This run uses the IHP SG13G2 PDK with a modified .lib file. The gates' delay, capacitance and power values were changed, so the results differ from those of the original IHP SG13G2. The other PDK files (.lef, .gds, wire RC) are unchanged.

[src/rtl/data_mem_arbiter.sv]
// data_mem_arbiter: shares a single-port data memory between the CPU LSU (m0) and DMA/debug (m1).
// Rev 1.0. Optional round-robin arbitration: define DATA_MEM_ARB_ROUND_ROBIN_EN.
`default_nettype none

module data_mem_arbiter #(
  parameter int ADDR_WIDTH = 16,
  parameter int DATA_WIDTH = 8,
  parameter int MAX_WAIT   = 4
) (
  input  logic                  clk,
  input  logic                  rst,
  input  logic                  m0_req,
  input  logic                  m0_we,
  input  logic [ADDR_WIDTH-1:0] m0_addr,
  input  logic [DATA_WIDTH-1:0] m0_wdata,
  output logic                  m0_gnt,
  output logic                  m0_rvalid,
  output logic [DATA_WIDTH-1:0] m0_rdata,
  input  logic                  m1_req,
  input  logic                  m1_we,
  input  logic                  m1_lock,
  input  logic [ADDR_WIDTH-1:0] m1_addr,
  input  logic [DATA_WIDTH-1:0] m1_wdata,
  output logic                  m1_gnt,
  output logic                  m1_rvalid,
  output logic [DATA_WIDTH-1:0] m1_rdata,
  output logic                  mem_write_en,
  output logic                  mem_read_en,
  output logic [ADDR_WIDTH-1:0] mem_addr,
  output logic [DATA_WIDTH-1:0] mem_data_in,
  input  logic [DATA_WIDTH-1:0] mem_data_out
);

  localparam int WCW = (MAX_WAIT < 1) ? 1 : $clog2(MAX_WAIT + 1);

  typedef enum logic [0:0] {
    ARB   = 1'b0,
    LOCK1 = 1'b1
  } state_t;

  state_t         state;
  state_t         state_nxt;
  logic [WCW-1:0] wait_cnt;
  logic           starve;
  logic           m0_prio;
  logic           rvalid0_q;
  logic           rvalid1_q;

  assign starve = m1_req && (wait_cnt == WCW'(MAX_WAIT));

`ifdef DATA_MEM_ARB_ROUND_ROBIN_EN
  // last_winner = 1 means m1 was granted most recently, so m0 takes the next tie
  logic last_winner;

  always_ff @(posedge clk) begin
    if (rst) begin
      last_winner <= 1'b1;
    end else if (m0_gnt) begin
      last_winner <= 1'b0;
    end else if (m1_gnt) begin
      last_winner <= 1'b1;
    end
  end

  assign m0_prio = last_winner;
`else
  assign m0_prio = 1'b1;
`endif

  always_comb begin
    m0_gnt    = 1'b0;
    m1_gnt    = 1'b0;
    state_nxt = state;
    if (!rst) begin
      case (state)
        ARB: begin
          if (starve) begin
            m1_gnt = 1'b1;
          end else if (m0_req && (m0_prio || !m1_req)) begin
            m0_gnt = 1'b1;
          end else if (m1_req) begin
            m1_gnt = 1'b1;
          end
          if (m1_gnt && m1_lock) begin
            state_nxt = LOCK1;
          end
        end
        LOCK1: begin
          m1_gnt = m1_req;
          if (!m1_req || !m1_lock) begin
            state_nxt = ARB;
          end
        end
        default: state_nxt = ARB;
      endcase
    end
  end

  always_comb begin
    mem_write_en = 1'b0;
    mem_read_en  = 1'b0;
    mem_addr     = '0;
    mem_data_in  = '0;
    if (m0_gnt) begin
      mem_write_en = m0_we;
      mem_read_en  = ~m0_we;
      mem_addr     = m0_addr;
      mem_data_in  = m0_wdata;
    end else if (m1_gnt) begin
      mem_write_en = m1_we;
      mem_read_en  = ~m1_we;
      mem_addr     = m1_addr;
      mem_data_in  = m1_wdata;
    end
  end

  always_ff @(posedge clk) begin
    if (rst) begin
      state     <= ARB;
      wait_cnt  <= '0;
      rvalid0_q <= 1'b0;
      rvalid1_q <= 1'b0;
    end else begin
      state     <= state_nxt;
      rvalid0_q <= m0_gnt & ~m0_we;
      rvalid1_q <= m1_gnt & ~m1_we;
      if (m1_gnt || !m1_req) begin
        wait_cnt <= '0;
      end else if (wait_cnt != WCW'(MAX_WAIT)) begin
        wait_cnt <= wait_cnt + WCW'(1);
      end
    end
  end

  // Masking with rst hides a read granted just before reset was asserted
  assign m0_rvalid = rvalid0_q & ~rst;
  assign m1_rvalid = rvalid1_q & ~rst;
  assign m0_rdata  = m0_rvalid ? mem_data_out : '0;
  assign m1_rdata  = m1_rvalid ? mem_data_out : '0;

endmodule

`default_nettype wire

[config.mk]
export PLATFORM = ihp-sg13g2
export DESIGN_NAME = data_mem_arbiter
export DESIGN_NICKNAME = d
export VERILOG_FILES = /design/src/rtl/data_mem_arbiter.sv
export SDC_FILE = /design/constraint.sdc
export NUM_CORES = 1
export LEC_CHECK = 0
export ABC_AREA = 1
export BUFFER_PORTS_ARGS = -buffer_cell sg13g2_buf_2
export CAP_MARGIN = 15
export CORE_UTILIZATION = 46
export CTS_BUF_LIST = sg13g2_buf_4
export DETAILED_ROUTE_END_ITERATION = 10
export LIB_FILES = /design/modified/sg13g2_stdcell_typ_1p20V_25C.lib
export PLACE_DENSITY_LB_ADDON = 0.2
export SKIP_CTS_REPAIR_TIMING = 1
export SLEW_MARGIN = 30
export SYNTH_ARGS = -nofsm -noshare
export SYNTH_HDL_FRONTEND = slang
export SYNTH_SLANG_ARGS = --single-unit
[constraint.sdc]
create_clock -name clk -period 0.8 [get_ports clk]
set_clock_uncertainty 0.1 [all_clocks]
set_input_delay 0.16 -clock clk [delete_from_list [all_inputs] [get_ports clk]]
set_output_delay 0.16 -clock clk [all_outputs]
set_load 0.01 [all_outputs]
[ihp-sg13g2_excerpts/config.mk]
# Excerpt of ihp-sg13g2/config.mk
# A value set with ?= is a default, which the design's own settings replace.
export DONT_USE_CELLS += \
sg13g2_lgcp_1 \
sg13g2_sighold \
sg13g2_slgcp_1 \
sg13g2_dfrbp_2
export MIN_ROUTING_LAYER    ?= Metal2
export MAX_ROUTING_LAYER    ?= Metal5
[ihp-sg13g2_excerpts/tech.lef]
# Excerpt of ihp-sg13g2/lef/sg13g2_tech.lef
LAYER Metal2
  TYPE ROUTING ;
  DIRECTION VERTICAL ;
  PITCH 0.48 ;
  WIDTH 0.20 ;
END Metal2
LAYER Metal3
  TYPE ROUTING ;
  DIRECTION HORIZONTAL ;
  PITCH 0.42 ;
  WIDTH 0.20 ;
END Metal3
LAYER Metal4
  TYPE ROUTING ;
  DIRECTION VERTICAL ;
  PITCH 0.48 ;
  WIDTH 0.20 ;
END Metal4
LAYER Metal5
  TYPE ROUTING ;
  DIRECTION HORIZONTAL ;
  PITCH 0.42 ;
  WIDTH 0.20 ;
END Metal5
# Excerpt of ihp-sg13g2/lef/sg13g2_stdcell.lef
SITE CoreSite
  CLASS CORE ;
  SIZE 0.48 BY 3.78 ;
END CoreSite
[ihp-sg13g2_excerpts/setRC.tcl]
# Excerpt of ihp-sg13g2/setRC.tcl
# Resistance in kohm and capacitance in pF, per um of wire. Final timing uses extracted values instead.
set_layer_rc -layer Metal2 -resistance 2.53519E-03 -capacitance 1.69121E-04
set_layer_rc -layer Metal3 -resistance 1.54329E-03 -capacitance 1.82832E-04
set_layer_rc -layer Metal4 -resistance 6.31424E-04 -capacitance 1.66454E-04
set_layer_rc -layer Metal5 -resistance 6.84051E-04 -capacitance 8.57431E-05
set_wire_rc -signal -resistance 2.07259E-03 -capacitance 1.73072E-04
set_wire_rc -clock -resistance 2.48603E-03 -capacitance 1.44812E-04
[ihp-sg13g2_excerpts/modified/cells.lib]
/* modified .lib: these are not the original PDK's values */
/* Excerpt of the modified library that the flow read. Cells: for some kinds of gate, the type with
   the most instances after synthesis of run 1. It also covers part of the worst setup path after
   synthesis of run 1. Some of that path's arcs have their delay table, with only the index points
   near the path's slews and loads. Further tables are examples, with their first few index points
   only. Other cells, attributes and tables are omitted. */
/* /design/modified/sg13g2_stdcell_typ_1p20V_25C.lib (modified) */
library (sg13g2_stdcell_typ_1p20V_25C) {
  delay_model : table_lookup;
  capacitive_load_unit (1,pf);
  leakage_power_unit : "1pW";
  time_unit : "1ns";
  voltage_unit : "1V";
  nom_voltage : 1.2;
  power_lut_template (POWER_7x7ds1) {
    variable_1 : input_transition_time;
    variable_2 : total_output_net_capacitance;
  }
  lu_table_template (TIMING_DELAY_7x7ds1) {
    variable_1 : input_net_transition;
    variable_2 : total_output_net_capacitance;
  }
  power_lut_template (passive_POWER_7x1ds1) {
    variable_1 : input_transition_time;
  }
  cell (sg13g2_and2_1) {
    area : 9.072;
    cell_leakage_power : 232.561;
    pin (X) {
      direction : "output";
      function : "(A*B)";
      timing () {
        related_pin : "A";
        timing_sense : positive_unate;
        timing_type : combinational;
        cell_rise (TIMING_DELAY_7x7ds1) {
          index_1 ("0.0186, 0.0966");
          index_2 ("0.001, 0.0234");
          values ( \
            "0.0331487, 0.067541", \
            "0.0492436, 0.0841225" \
          );
        }
      }
    }
    pin (A) {
      direction : "input";
      capacitance : 0.00211032;
      rise_capacitance : 0.00211183;
      fall_capacitance : 0.00210881;
    }
    pin (B) {
      direction : "input";
      capacitance : 0.00210498;
      rise_capacitance : 0.00214928;
      fall_capacitance : 0.00206067;
    }
  }
  cell (sg13g2_buf_8) {
    area : 23.5872;
    cell_leakage_power : 893.57;
    pin (X) {
      direction : "output";
      function : "A";
      timing () {
        related_pin : "A";
        timing_sense : positive_unate;
        timing_type : combinational;
        cell_fall (TIMING_DELAY_7x7ds1) {
          index_1 ("0.0186, 0.0966");
          index_2 ("0.001, 0.1872, 0.312");
          values ( \
            "0.0327812, 0.0668637, 0.085437", \
            "0.052103, 0.0868145, 0.105419" \
          );
        }
      }
    }
    pin (A) {
      direction : "input";
      capacitance : 0.00702394;
      rise_capacitance : 0.00714126;
      fall_capacitance : 0.00690663;
    }
  }
  cell (sg13g2_dfrbpq_1) {
    area : 48.9888;
    cell_leakage_power : 765.774;
    pin (Q) {
      direction : "output";
      function : "IQ";
      timing () {
        related_pin : "CLK";
        timing_sense : non_unate;
        timing_type : rising_edge;
        cell_rise (TIMING_DELAY_7x7ds1) {
          index_1 ("0.0186, 0.0966, 0.174");
          index_2 ("0.001, 0.0234, 0.039");
          values ( \
            "0.112545, 0.15952, 0.190708", \
            "0.139596, 0.186985, 0.218256", \
            "0.158077, 0.20538, 0.236643" \
          );
        }
      }
    }
    pin (CLK) {
      direction : "input";
      capacitance : 0.00282507;
      rise_capacitance : 0.00302874;
      fall_capacitance : 0.00258746;
      internal_power () {
        rise_power (passive_POWER_7x1ds1) {
          index_1 ("0.0186, 0.0966");
          values ( \
            "0.00773276, 0.00746235" \
          );
        }
      }
    }
    pin (D) {
      direction : "input";
      capacitance : 0.00144801;
      rise_capacitance : 0.00143772;
      fall_capacitance : 0.00145831;
    }
    pin (RESET_B) {
      direction : "input";
      capacitance : 0.00518839;
      rise_capacitance : 0.00519852;
      fall_capacitance : 0.00517995;
    }
    ff (IQ,IQN) {
      clear : "RESET_B'";
      clocked_on : "CLK";
      next_state : "D";
    }
  }
  cell (sg13g2_inv_1) {
    area : 5.4432;
    cell_leakage_power : 104.585;
    pin (Y) {
      direction : "output";
      function : "!(A)";
      internal_power () {
        related_pin : "A";
        rise_power (POWER_7x7ds1) {
          index_1 ("0.0186, 0.0966, 0.174");
          index_2 ("0.001, 0.0234, 0.039");
          values ( \
            "0.00170057, 0.00218683, 0.00218015", \
            "0.00170007, 0.00191615, 0.00200201", \
            "0.00190557, 0.00185377, 0.00190564" \
          );
        }
      }
    }
    pin (A) {
      direction : "input";
      capacitance : 0.00235131;
      rise_capacitance : 0.00239374;
      fall_capacitance : 0.00230888;
    }
  }
  cell (sg13g2_inv_2) {
    area : 7.2576;
    pin (Y) {
      direction : "output";
      function : "!(A)";
      timing () {
        related_pin : "A";
        timing_sense : negative_unate;
        timing_type : combinational;
        cell_rise (TIMING_DELAY_7x7ds1) {
          index_1 ("0.0186, 0.0966");
          index_2 ("0.001, 0.0468, 0.078");
          values ( \
            "0.0166301, 0.078401, 0.118621", \
            "0.0313071, 0.117846, 0.159678" \
          );
        }
      }
    }
    pin (A) {
      direction : "input";
      capacitance : 0.0046534;
      rise_capacitance : 0.00473665;
      fall_capacitance : 0.00457015;
    }
  }
  cell (sg13g2_inv_4) {
    area : 10.8864;
    pin (Y) {
      direction : "output";
      function : "!(A)";
      timing () {
        related_pin : "A";
        timing_sense : negative_unate;
        timing_type : combinational;
        cell_fall (TIMING_DELAY_7x7ds1) {
          index_1 ("0.0186, 0.0966");
          index_2 ("0.001, 0.0936, 0.156");
          values ( \
            "0.0151261, 0.0670663, 0.099457", \
            "0.0297417, 0.10944, 0.144676" \
          );
        }
      }
    }
    pin (A) {
      direction : "input";
      capacitance : 0.0092013;
      rise_capacitance : 0.00936629;
      fall_capacitance : 0.00903624;
    }
  }
  cell (sg13g2_nand2_2) {
    area : 10.8864;
    cell_leakage_power : 337.25;
    pin (Y) {
      direction : "output";
      function : "!(A*B)";
      timing () {
        related_pin : "A";
        timing_sense : negative_unate;
        timing_type : combinational;
        cell_rise (TIMING_DELAY_7x7ds1) {
          index_1 ("0.0186, 0.0966");
          index_2 ("0.001, 0.0468, 0.078");
          values ( \
            "0.0175825, 0.0745561, 0.111857", \
            "0.0335158, 0.111243, 0.149838" \
          );
        }
      }
    }
    pin (A) {
      direction : "input";
      capacitance : 0.00475288;
      rise_capacitance : 0.00483159;
      fall_capacitance : 0.00467418;
    }
    pin (B) {
      direction : "input";
      capacitance : 0.00485616;
      rise_capacitance : 0.00505946;
      fall_capacitance : 0.00465286;
    }
  }
  cell (sg13g2_nor2_2) {
    area : 10.8864;
    pin (Y) {
      direction : "output";
      function : "!(A+B)";
      timing () {
        related_pin : "B";
        timing_sense : negative_unate;
        timing_type : combinational;
        cell_fall (TIMING_DELAY_7x7ds1) {
          index_1 ("0.0186, 0.0966");
          index_2 ("0.001, 0.0234, 0.039");
          values ( \
            "0.0100761, 0.0242813, 0.033178", \
            "0.019703, 0.0443954, 0.0558144" \
          );
        }
      }
    }
    pin (A) {
      direction : "input";
      capacitance : 0.00400429;
      rise_capacitance : 0.00397274;
      fall_capacitance : 0.00403584;
    }
    pin (B) {
      direction : "input";
      capacitance : 0.00386698;
      rise_capacitance : 0.00396827;
      fall_capacitance : 0.00376568;
    }
  }
  cell (sg13g2_nor3_2) {
    area : 16.3296;
    cell_leakage_power : 213.566;
    pin (Y) {
      direction : "output";
      function : "!(A+B+C)";
      timing () {
        related_pin : "B";
        timing_sense : negative_unate;
        timing_type : combinational;
        cell_rise (TIMING_DELAY_7x7ds1) {
          index_1 ("0.0186, 0.0966");
          index_2 ("0.001, 0.0468, 0.078");
          values ( \
            "0.0329957, 0.137391, 0.207389", \
            "0.0455142, 0.152229, 0.222503" \
          );
        }
      }
      timing () {
        related_pin : "C";
        timing_sense : negative_unate;
        timing_type : combinational;
        cell_rise (TIMING_DELAY_7x7ds1) {
          index_1 ("0.0186, 0.0966, 0.174");
          index_2 ("0.001, 0.0468");
          values ( \
            "0.0236119, 0.129298", \
            "0.035459, 0.144248", \
            "0.0427335, 0.159858" \
          );
        }
      }
      internal_power () {
        related_pin : "C";
        rise_power (POWER_7x7ds1) {
          index_1 ("0.0186, 0.0966, 0.174");
          index_2 ("0.001, 0.0468, 0.078");
          values ( \
            "0.00460967, 0.00522703, 0.00520907", \
            "0.00446877, 0.00486945, 0.00490449", \
            "0.00468294, 0.00472273, 0.00500759" \
          );
        }
      }
    }
    pin (A) {
      direction : "input";
      capacitance : 0.00397419;
      rise_capacitance : 0.0039288;
      fall_capacitance : 0.00401957;
    }
    pin (B) {
      direction : "input";
      capacitance : 0.00396874;
      rise_capacitance : 0.0039676;
      fall_capacitance : 0.00396987;
    }
    pin (C) {
      direction : "input";
      capacitance : 0.00384458;
      rise_capacitance : 0.00396277;
      fall_capacitance : 0.00372637;
    }
  }
  cell (sg13g2_tiehi) {
    area : 7.2576;
    cell_leakage_power : 110.326;
    pin (L_HI) {
      direction : "output";
      function : "1";
    }
  }
  cell (sg13g2_xnor2_1) {
    area : 14.5152;
    cell_leakage_power : 247.354;
    pin (Y) {
      direction : "output";
      function : "!(A^B)";
      timing () {
        related_pin : "A";
        timing_sense : non_unate;
        timing_type : combinational;
        cell_rise (TIMING_DELAY_7x7ds1) {
          index_1 ("0.0186, 0.0966, 0.174");
          index_2 ("0.001, 0.0234, 0.039");
          values ( \
            "0.0391652, 0.134219, 0.19897", \
            "0.0589952, 0.15738, 0.222393", \
            "0.071314, 0.177384, 0.242959" \
          );
        }
      }
    }
    pin (A) {
      direction : "input";
      capacitance : 0.00416012;
      rise_capacitance : 0.00418469;
      fall_capacitance : 0.00413556;
    }
    pin (B) {
      direction : "input";
      capacitance : 0.00376535;
      rise_capacitance : 0.00378111;
      fall_capacitance : 0.00374959;
    }
  }
}
(results with the modified .lib)
==> The excerpt's cells in the synthesized netlist of run 1 <==
{ "synth_cell_usage": {"columns": ["cell_type", "count", "area_um2"], "rows": [
  ["inv_1", 68, 370.1],
  ["nor3_2", 45, 734.8],
  ["nor2_2", 22, 239.5],
  ["inv_2", 21, 152.4],
  ["dfrbpq_1", 6, 293.9],
  ["buf_8", 5, 117.9],
  ["inv_4", 3, 32.7],
  ["nand2_2", 3, 32.7],
  ["and2_1", 2, 18.1],
  ["xnor2_1", 1, 14.5],
  ["tiehi", 1, 7.3],
  ["types not in the excerpt (8)", 45, 504.4],
  ["total", 222, 2518.4]
]} }

==> Worst setup path after synthesis of run 1, arc by arc <==
Ideal clock, no wire load.
{ "synth_launch": {"kind": "input-to-output", "input_arrival_ns": 0.1600} }
{ "synth_path_arcs": {"columns": ["cell_type", "arc", "edges", "in_slew_ns", "output_load_pF", "cell_delay_ns"], "rows": [
  ["inv_4", "A -> Y", "rise -> fall", 0.0000, 0.0075, 0.0148],
  ["nor3_2", "C -> Y", "fall -> rise", 0.0086, 0.0094, 0.0413],
  ["inv_4", "A -> Y", "rise -> fall", 0.0482, 0.0303, 0.0405],
  ["buf_8", "A -> X", "fall -> fall", 0.0315, 0.0397, 0.0431],
  ["nor3_2", "B -> Y", "fall -> rise", 0.0160, 0.0040, 0.0393],
  ["nor2_2", "B -> Y", "rise -> fall", 0.0313, 0.0046, 0.0142],
  ["inv_2", "A -> Y", "fall -> rise", 0.0107, 0.0100, 0.0268]
]} }
{ "synth_path_end": {"t_arrival_ns": 0.3800, "required_ns": 0.5400, "slack_ns": 0.1600} }

(results with the modified .lib)
==> flow_summary.yaml, run 1 <==
place:
  detailedPlacementHpwl_um: 5540
  portBuffers: 108
  finalWeightedCongestion: 0.579
  place_area_um2: 3410
setup_path:
  critical_path.endpoint_type: "flop"
  critical_path_peak_fanout: 3
  cp_slowest_stage_delay_ns: 0.13
  cp_slowest_cell: "sg13g2_dfrbpq_2"
  crit_required_ns: 0.69
  worst_setup_path_start_kind: "flop"
  setup.worst_path.class: "flop to flop"
  critical_path.cell_chain: "nor2_2 > buf_1 > buf_1 > buf_1 > buf_1 > buf_1 > buf_1 > buf_1 > buf_1 > buf_1 > buf_1 > buf_1 > buf_1 > nor4_2"
  cell_type_with_the_highest_occurrence_count_on_the_critical_path: "sg13g2_buf_1"
  worst-endpoint-arrival_ns: 0.68
outcome:
  status: "finished, final reports clean"
yosys:
  yosys_warnings: 1
  syn-mean-instance-area_um2: 11.3
  post_synthesis_cell_count: 222
  synth.distinct_cells: 19
  synth_top_area_frac: 0.292
  yosys.cell_count.top_type: "sg13g2_inv_1"
  ffs_latches_synth: 6
  netlist_area_um2: 2520
  ys.flop_type: "sg13g2_dfrbpq_1"
  ys_seq_area_frac: 0.117
  post_synth_main_area_contributors: "sg13g2_nor3_2 (29%), sg13g2_inv_1 (15%), sg13g2_dfrbpq_1 (12%)"
  netlist.top_cell.by_area: "sg13g2_nor3_2"
  synth.top_cells.by_count: "sg13g2_inv_1 (68), sg13g2_nor3_2 (45), sg13g2_nor2_1 (24)"
timing:
  pins_over_their_fanout_limit: 0
  rsz0062_at_grt: "yes"
  finalHoldViolations: 0
  finalCriticalPeriod_ns: 0.787
  fin_crit_sh: 0.984
  final-setup-viol-count: 0
  max_clock_freq_mhz: 1270
  maxSlewHeadroom: 0.970
  worst-slew-pin-transition_ns: 0.0745
  timing.final.max_slew_violations: 0
  hold_slack_ns: 0.0498
layout:
  fin_nets: 429
  areaGrowthSynthToFinish_pct: 46.0
  proportion_of_layout_cells_with_a_drive_suffix_above_1: 0.632
  n_antenna_cell: 0
  post-route-cell-area_um2: 3680
  number_of_fill_cells: 311
cts:
  clock_sink_count: 6
  tritoncts: "built"
  cts.root.buffer_cell: "sg13g2_buf_4"
  clock_tree.htree_level_count: 1
  cts_max_path_buffers: 2
  cts.clk_slew.worst_paths_ns: 0.02
  worst_skew_pair.late_latency_ns: 0.08
  cts_made_buffers: 3
drt:
  num_vias: 1500
  initialDrtViolationCount: 77
  route.metal4.wl_um: 64
  ant_nets: 0
  routedWlPerCell_um: 17.9
  metal2Wirelength_um: 3640
  drc: 0
  detailedRoute.firstPassIterationCount: 4
  routed_wl_um: 6530
  avgViaCountPerCell: 4.12
  wl_metal3_um: 2820
floorplanning:
  fp.dieArea_um2: 11900
  initial_core_util: 0.477
  die_w_um: 109
  floorplan_row_count: 19
  floorplan.io_pins: 109
  core_um2: 5270
  num_tap_cells: 0
  die_h_um: 109
power_and_ir_drop:
  power.static_leakage_nw: 195
  combPwrFrac: 0.460
  clk_pwr_share: 0.219
  share_seq_of_total_power: 0.321
  max_vdd_drop_mv: 1.78
  power.density_cell_area_nw_per_um2: 250
  p_sw_mw: 0.278
  swShare: 0.301
  p_int_mw: 0.643
flow_run:
  max-cap-violations: 0
grt:
  total_routing_resource_utilization_after_global_routing: 0.0691
  grt_pass1_vias: 1482
  grt_pass1_wl_um: 9400
  grt_overflow: 0
  grt_start_max_net_pins: 9
  grt_antenna_before_repair: 0
min_path:
  worstHoldPathType: "input pin to flop"
==> cell families after synthesis <==
family,count (synthesis),synth area share
XOR/XNOR,1,0.00576
buffers and inverters,104,0.341
flip-flops,6,0.117
other,1,0.00288
AND/OR/NAND/NOR,110,0.533
==> metal layers <==
| metal | up-vias | GRT usage | part of all wire |
|---|---|---|---|
| Metal3 | 15 | 0.108 | 0.43 |
| Metal4 | 0 | 0.00323 | 0.0098 |
| Metal2 | 577 | 0.175 | 0.56 |
| Metal1 | 908 | - | - |
| Metal5 | - | 0 | 0 |
==> final cells by class <==
| class | instances | area [µm²] | area share |
|---|---|---|---|
| Inverter | 93 | 575 | 0.156 |
| Timing Repair Buffer | 145 | 1340 | 0.364 |
| Sequential cell | 6 | 298 | 0.0809 |
| Clock buffer | 3 | 43.5 | 0.0118 |
| Tie cell | 6 | 43.5 | 0.0118 |
| Multi-Input combinational cell | 111 | 1380 | 0.375 |
==> power by group through the flow <==
stage	Clock [mW]	Combinational [mW]	Sequential, mW
2_1_floorplan	0	0.230	0.295
3_3_place_gp	0	0.393	0.296
3_5_place_dp	0	0.398	0.296
4_1_cts	0.203	0.400	0.295
5_1_grt	0.217	0.473	0.296
6_report	0.202	0.424	0.295
==> critical path: cells and delay by family, from the launching register on <==
family | cells | cell delay, ns
buffers and inverters | 12 | 0.38
AND/OR/NAND/NOR | 2 | 0.08
flip-flops | 1 | 0.13
==> worst paths after layout <==
kind,cells past startpoint,endpoint,start,slack (ns)
min,2,rvalid1_q,m1_we,0.05
min reg2reg,2,wait_cnt[0],wait_cnt[0],0.11
max reg2reg,14,wait_cnt[1],wait_cnt[0],0.01
max,14,wait_cnt[1],wait_cnt[0],0.01
==> cell usage in the layout, fill, tap and decap left out, drive strengths merged <==
cell	instances
tiehi	6
xnor2	1
nor4	1
dfrbpq	6
buf	148
nand2	3
nor2b	1
nor2	46
and2	2
inv	93
nor3	57
==> stage by stage <==
| step | util | TNS [ns] | power (mW) | worst slack, ns | std cells |
|---|---|---|---|---|---|
| after floorplan | - | 0 | 0.525 | 0.160 | 227 |
| after global placement | 0.647 | 0 | 0.689 | 0.0242 | 345 |
| after detailed placement | 0.647 | 0 | 0.695 | 0.0211 | 345 |
| after CTS | 0.656 | -0.0358 | 0.897 | -0.00878 | 348 |
| after global routing | 0.697 | -0.276 | 0.985 | -0.0195 | 364 |
| final | 0.697 | 0 | 0.921 | 0.0132 | 364 |
==> state kept, by name, indices dropped and copies added, names as in the netlist <==
name / count
rvalid0_q: 1
rvalid1_q: 1
state: 1
wait_cnt: 3
(Power assumes the default switching activity.)
==> run 2, diff against run 1 <==
--- a/config.mk
+++ b/config.mk
@@ -12,4 +12,5 @@
 export CTS_BUF_LIST = sg13g2_buf_4
 export DETAILED_ROUTE_END_ITERATION = 10
+export HOLD_SLACK_MARGIN = 0.15
 export LIB_FILES = /design/modified/sg13g2_stdcell_typ_1p20V_25C.lib
 export PLACE_DENSITY_LB_ADDON = 0.2
==> constraint.sdc (replaced) <==
create_clock -name clk -period 0.8 [get_ports clk]
set_clock_uncertainty 0.1 [all_clocks]
set_input_delay 0.2 -clock clk [delete_from_list [all_inputs] [get_ports clk]]
set_output_delay 0.2 -clock clk [all_outputs]
set_load 0.01 [all_outputs]
(results with the modified .lib)
==> run 2 against run 1 <==
Compared with the run above: wire length is 4.9% higher; via count is 3.3% higher; worst setup slack worse by 0.054 ns; highest routed layer unchanged; cell count is 3.8% higher; final area is 12% higher; register-to-register slack hardly changed; the flow now finishes with violations (setup timing); largest cell class is now buffers; sequential share of layout area is 0.84 points lower; core utilization is 8.6 points higher.
==> flow_summary.yaml, run 2 (synthesis gave the netlist of run 1 again) <==
outcome:
  status: "finished with violations"
  violations: "setup timing"
drt:
  initialDrtViolationCount: 62
  route.metal4.wl_um: 68
  metal2Wirelength_um: 3690
  routedWlPerCell_um: 18.1
  avgViaCountPerCell: 4.10
  routed_wl_um: 6850
  detailedRoute.firstPassIterationCount: 4
  drc: 0
  highest-signal-layer: "Metal4"
  ant_nets: 0
  wl_metal3_um: 3090
  num_vias: 1550
setup_path:
  crit_required_ns: 0.50
  cp_slowest_stage_delay_ns: 0.13
  regToRegEndpoint: "wait_cnt[1]"
  setup.worst_path.class: "flop to output pin"
  cp_slowest_cell: "sg13g2_dfrbpq_2"
  timing.rr.start: "wait_cnt[0]"
  worst_setup_path_start_kind: "flop"
  reg2reg_setup_slack_ns: 0.01
  critical_path.endpoint_type: "output pin"
  critical_path.cell_chain: "nor2_2 > inv_2 > nor3_2 > buf_8 > buf_8 > nor3_2 > nor2_1 > inv_1 > buf_2"
  worst_setup_path_startpoint: "wait_cnt[0]"
  critical_path_peak_fanout: 8
  timing.reg2reg.worst_path_depth: 4
  worst-endpoint-arrival_ns: 0.54
grt:
  grt_antenna_before_repair: 0
  grt_start_max_net_pins: 9
  total_routing_resource_utilization_after_global_routing: 0.0708
  grt_pass1_vias: 1588
  grt_pass1_wl_um: 9730
  grt_overflow: 0
cts:
  worst_skew_pair.late_latency_ns: 0.08
  cts_max_path_buffers: 2
  cts_made_buffers: 3
  clock_sink_count: 6
  clock_tree.htree_level_count: 1
  tritoncts: "built"
  cts.clk_slew.worst_paths_ns: 0.02
  cts.root.buffer_cell: "sg13g2_buf_4"
timing:
  max_clock_freq_mhz: 1190
  pins_over_their_fanout_limit: 0
  fin_crit_sh: 1.05
  maxSlewHeadroom: 0.975
  hold_slack_ns: 0.152
  finalCriticalPeriod_ns: 0.841
  layout_setup_ws_ns: -0.0405
  rsz0062_at_grt: "yes"
  timing.final.max_slew_violations: 0
  finalHoldViolations: 0
  worst-slew-pin-transition_ns: 0.0622
  final-setup-viol-count: 26
floorplanning:
  die_h_um: 109
  fp.dieArea_um2: 11900
  floorplan.io_pins: 109
  core_um2: 5270
  num_tap_cells: 0
  initial_core_util: 0.477
  floorplan_row_count: 19
  die_w_um: 109
min_path:
  worstHoldPathType: "flop to flop"
  timing.hold.worst_endpoint: "wait_cnt[2]"
  timing.hold.worst.start: "wait_cnt[1]"
  worst_hold_path.num_cells: 3
layout:
  largest_register: "wait_cnt"
  largest_reg_flops: 3
  finalNonFillerCells: 378
  n_antenna_cell: 0
  final_common_cell: "sg13g2_buf_2"
  final_cell_mix: "sg13g2_buf_2 (113), sg13g2_inv_1 (66), sg13g2_nor3_2 (53), sg13g2_nor2_2 (25), sg13g2_inv_2 (23)"
  areaGrowthSynthToFinish_pct: 64.0
  proportion_of_layout_cells_with_a_drive_suffix_above_1: 0.659
  fin_nets: 443
power_and_ir_drop:
  power.density_cell_area_nw_per_um2: 239
  max_vdd_drop_mv: 1.18
  power.static_leakage_nw: 162
flow_run:
  max-cap-violations: 0
place:
  placement.setup.worst_slack_ns: -0.0395
  finalWeightedCongestion: 0.586
  detailedPlacementHpwl_um: 5620
  placedCellCount: 355
  portBuffers: 108
run 2: worst max path at each step:
| stage | endpoint | slack (ns) |
|---|---|---|
| final | mem_addr[15] | -0.04 |
| after global routing | mem_addr[15] | -0.08 |
| after CTS | mem_addr[15] | -0.04 |
| after detailed placement | mem_addr[14] | -0.04 |
| after global placement | mem_addr[4] | -0.03 |
| after floorplan | mem_addr[12] | 0.08 |
run 2: final cells by class:
class | instances | area, µm²
Clock buffer | 3 | 43.5
Fill cell | 260 | 1140
Inverter | 93 | 584
Multi-Input combinational cell | 111 | 1430
Sequential cell | 6 | 299
Tie cell | 6 | 43.5
Timing Repair Buffer | 159 | 1730
run 2: metrics by stage:
stage | setup TNS (ns) | cell area [µm²] | power (mW) | utilization
after CTS | -0.815 | 3550 | 0.909 | 0.673
after detailed placement | -0.794 | 3510 | 0.708 | 0.665
after global routing | -1.66 | 4130 | 1.06 | 0.783
after global placement | -0.546 | 3510 | 0.700 | 0.665
final | -0.584 | 4130 | 0.989 | 0.783
after floorplan | 0 | 2550 | 0.525 | -
run 2: layer usage:
metal   global-route usage  vias to the layer above
Metal4                   0                        0
Metal1                   -                      939
Metal5                   0                        -
Metal3               0.116                       16
Metal2               0.174                      595
run 2: worst max-delay path: cells and delay by family (launching register included):
kind / cells / cell delay [ns]
buf+inv: 5 / 0.18
flops: 1 / 0.13
simple gates: 4 / 0.14
run 2: where the power goes:
group | switching (mW) | internal (mW)
sequential | 0.00289 | 0.293
clock | 0.0655 | 0.131
combinational | 0.218 | 0.279
total | 0.286 | 0.703
==> run 3, diff against run 2 <==
Settings changed: GPL_TIMING_DRIVEN set to 0.
(results with the modified .lib)
==> run 3 against run 2 <==
Compared with the run above: the flow still finishes with violations (setup timing); die area stayed put; first-iteration DRC count up 3.2%; critical path depth up 1; via count grew 12%; sequential share of layout area fell by 0.61 points; sequential power about the same; total power rose by 11%; clock-buffer cell count stayed put; hold slack better by 0.010 ns; critical path type unchanged; critical endpoint is now mem_addr[14].
==> flow_summary.yaml, run 3 (synthesis gave the netlist of run 1 again) <==
power_and_ir_drop:
  power.static_leakage_nw: 154
  share_seq_of_total_power: 0.268
  combPwrFrac: 0.541
  p_int_mw: 0.776
  p_sw_mw: 0.326
  swShare: 0.296
  clk_pwr_share: 0.191
  power.density_cell_area_nw_per_um2: 246
  max_vdd_drop_mv: 1.66
flow_run:
  max-cap-violations: 0
layout:
  final_common_cell: "sg13g2_buf_2"
  final_cell_mix: "sg13g2_buf_2 (108), sg13g2_inv_1 (66), sg13g2_nor3_2 (47), sg13g2_nor2_2 (25), sg13g2_buf_1 (24)"
  largest_reg_flops: 3
  proportion_of_layout_cells_with_a_drive_suffix_above_1: 0.633
  largest_register: "wait_cnt"
  fin_nets: 446
  finalNonFillerCells: 381
  areaGrowthSynthToFinish_pct: 78.1
  n_antenna_cell: 0
floorplanning:
  die_h_um: 109
  floorplan.io_pins: 109
  initial_core_util: 0.477
  die_w_um: 109
  floorplan_row_count: 19
  num_tap_cells: 0
  core_um2: 5270
  fp.dieArea_um2: 11900
place:
  placement.setup.worst_slack_ns: -0.228
  portBuffers: 108
  placedCellCount: 349
  finalWeightedCongestion: 0.586
  detailedPlacementHpwl_um: 5600
cts:
  cts_max_path_buffers: 2
  clock_tree.htree_level_count: 1
  cts.clk_slew.worst_paths_ns: 0.02
  worst_skew_pair.late_latency_ns: 0.08
  cts_made_buffers: 3
  tritoncts: "built"
  clock_sink_count: 6
  cts.root.buffer_cell: "sg13g2_buf_4"
drt:
  avgViaCountPerCell: 4.56
  routedWlPerCell_um: 21.3
  detailedRoute.firstPassIterationCount: 4
  drc: 0
  initialDrtViolationCount: 64
  num_vias: 1737
  routed_wl_um: 8120
  ant_nets: 0
outcome:
  status: "finished with violations"
  violations: "setup timing"
grt:
  grt_antenna_before_repair: 0
  grt_pass1_wl_um: 9840
  grt_start_max_net_pins: 9
  grt_pass1_vias: 1568
  total_routing_resource_utilization_after_global_routing: 0.0725
  grt_overflow: 0
setup_path:
  worst-endpoint-arrival_ns: 0.57
  timing.critical_path.max_delay_family: "buffers and inverters"
  critical_path_peak_fanout: 8
  cp_num_buf_inv: 6
  crit_required_ns: 0.50
  critical_path.cell_chain: "nor2_2 > inv_2 > nor3_2 > buf_8 > buf_16 > buf_16 > nor3_2 > nor2_2 > inv_2 > buf_2"
  timing.rr.start: "wait_cnt[0]"
  worst-path-stages: 10
  cp_slowest_stage_delay_ns: 0.14
  worst_setup_path_start_kind: "flop"
  reg2reg_setup_slack_ns: -0.01
  regToRegEndpoint: "rvalid0_q"
  timing.reg2reg.worst_path_depth: 9
  cp_slowest_cell: "sg13g2_dfrbpq_2"
  setup.worst_path.class: "flop to output pin"
  critical_path.endpoint_type: "output pin"
min_path:
  worst_hold_path.num_cells: 3
  timing.hold.worst.start: "wait_cnt[2]"
  worstHoldPathType: "flop to flop"
  timing.hold.worst_endpoint: "wait_cnt[2]"
timing:
  fin_crit_sh: 1.09
  timing.final.max_slew_violations: 0
  maxSlewHeadroom: 0.972
  rsz0062_at_grt: "yes"
  worst-slew-pin-transition_ns: 0.0703
  layout_setup_ws_ns: -0.0718
  max_clock_freq_mhz: 1150
  pins_over_their_fanout_limit: 0
  finalHoldViolations: 0
  finalCriticalPeriod_ns: 0.872
  final-setup-viol-count: 29
-- run 3: changes by cell type in the layout (fill, tap and decap cells not counted) --
cell and change:
sg13g2_buf_8 -6, sg13g2_buf_2 -5, sg13g2_nor3_1 +6, sg13g2_dfrbpq_1 +1, sg13g2_buf_1 +4, sg13g2_buf_16 +13
sg13g2_buf_4 -3, sg13g2_nor3_2 -6, sg13g2_inv_2 -1, sg13g2_inv_8 +1, sg13g2_dfrbpq_2 -1
-- run 3: metrics by stage --
stage	TNS [ns]	total power [mW]	hold slack [ns]	cell area (µm²)	utilization
after floorplan	0	0.525	0.0774	2550	-
after global placement	-0.226	0.711	0.0927	3530	0.670
after detailed placement	-4.72	0.730	0.0928	3640	0.689
after CTS	-4.73	0.933	0.0891	3680	0.698
after global routing	-2.71	1.17	0.179	4490	0.850
final	-1.36	1.10	0.163	4490	0.850
-- run 3: worst min-delay path: stages, from the launching register on --
cell             delay [ns]
sg13g2_dfrbpq_2        0.13
sg13g2_buf_1           0.03
sg13g2_xnor2_1         0.06
sg13g2_nor3_2          0.01
-- run 3: cell type report --
| class | count | area [µm²] |
|---|---|---|
| Timing Repair Buffer | 153 | 1850 |
| Multi-Input combinational cell | 111 | 1380 |
| Fill cell | 197 | 789 |
| Inverter | 93 | 595 |
| Sequential cell | 6 | 298 |
| Buffer | 9 | 270 |
| Clock buffer | 3 | 43.5 |
| Tie cell | 6 | 43.5 |
-- run 3: routing by layer --
layer	global-route usage	vias to the layer above	routed length, µm	part of all wire
Metal5	0	-	0	0
Metal4	0	0	294	0.036
Metal3	0.112	37	3310	0.41
Metal2	0.188	750	4510	0.56
Metal1	-	950	-	-
-- run 3: worst max-delay path by stage --
| stage | from | to | slack [ns] |
|---|---|---|---|
| floorplan | m0_req | mem_addr[12] | 0.08 |
| global placement | m0_req | mem_addr[11] | -0.01 |
| detailed placement | m0_req | mem_addr[2] | -0.23 |
| CTS | m0_req | mem_addr[2] | -0.23 |
| global route | wait_cnt[1] | mem_addr[14] | -0.12 |
| finish | wait_cnt[0] | mem_addr[14] | -0.07 |
-- run 3: power groups by stage --
stage                     Sequential, mW  Clock [mW]  Combinational, mW
after global routing               0.296       0.229              0.650
after CTS                          0.295       0.203              0.435
final                              0.296       0.210              0.596
after global placement             0.296           0              0.415
after floorplan                    0.295           0              0.230
after detailed placement           0.296           0              0.434
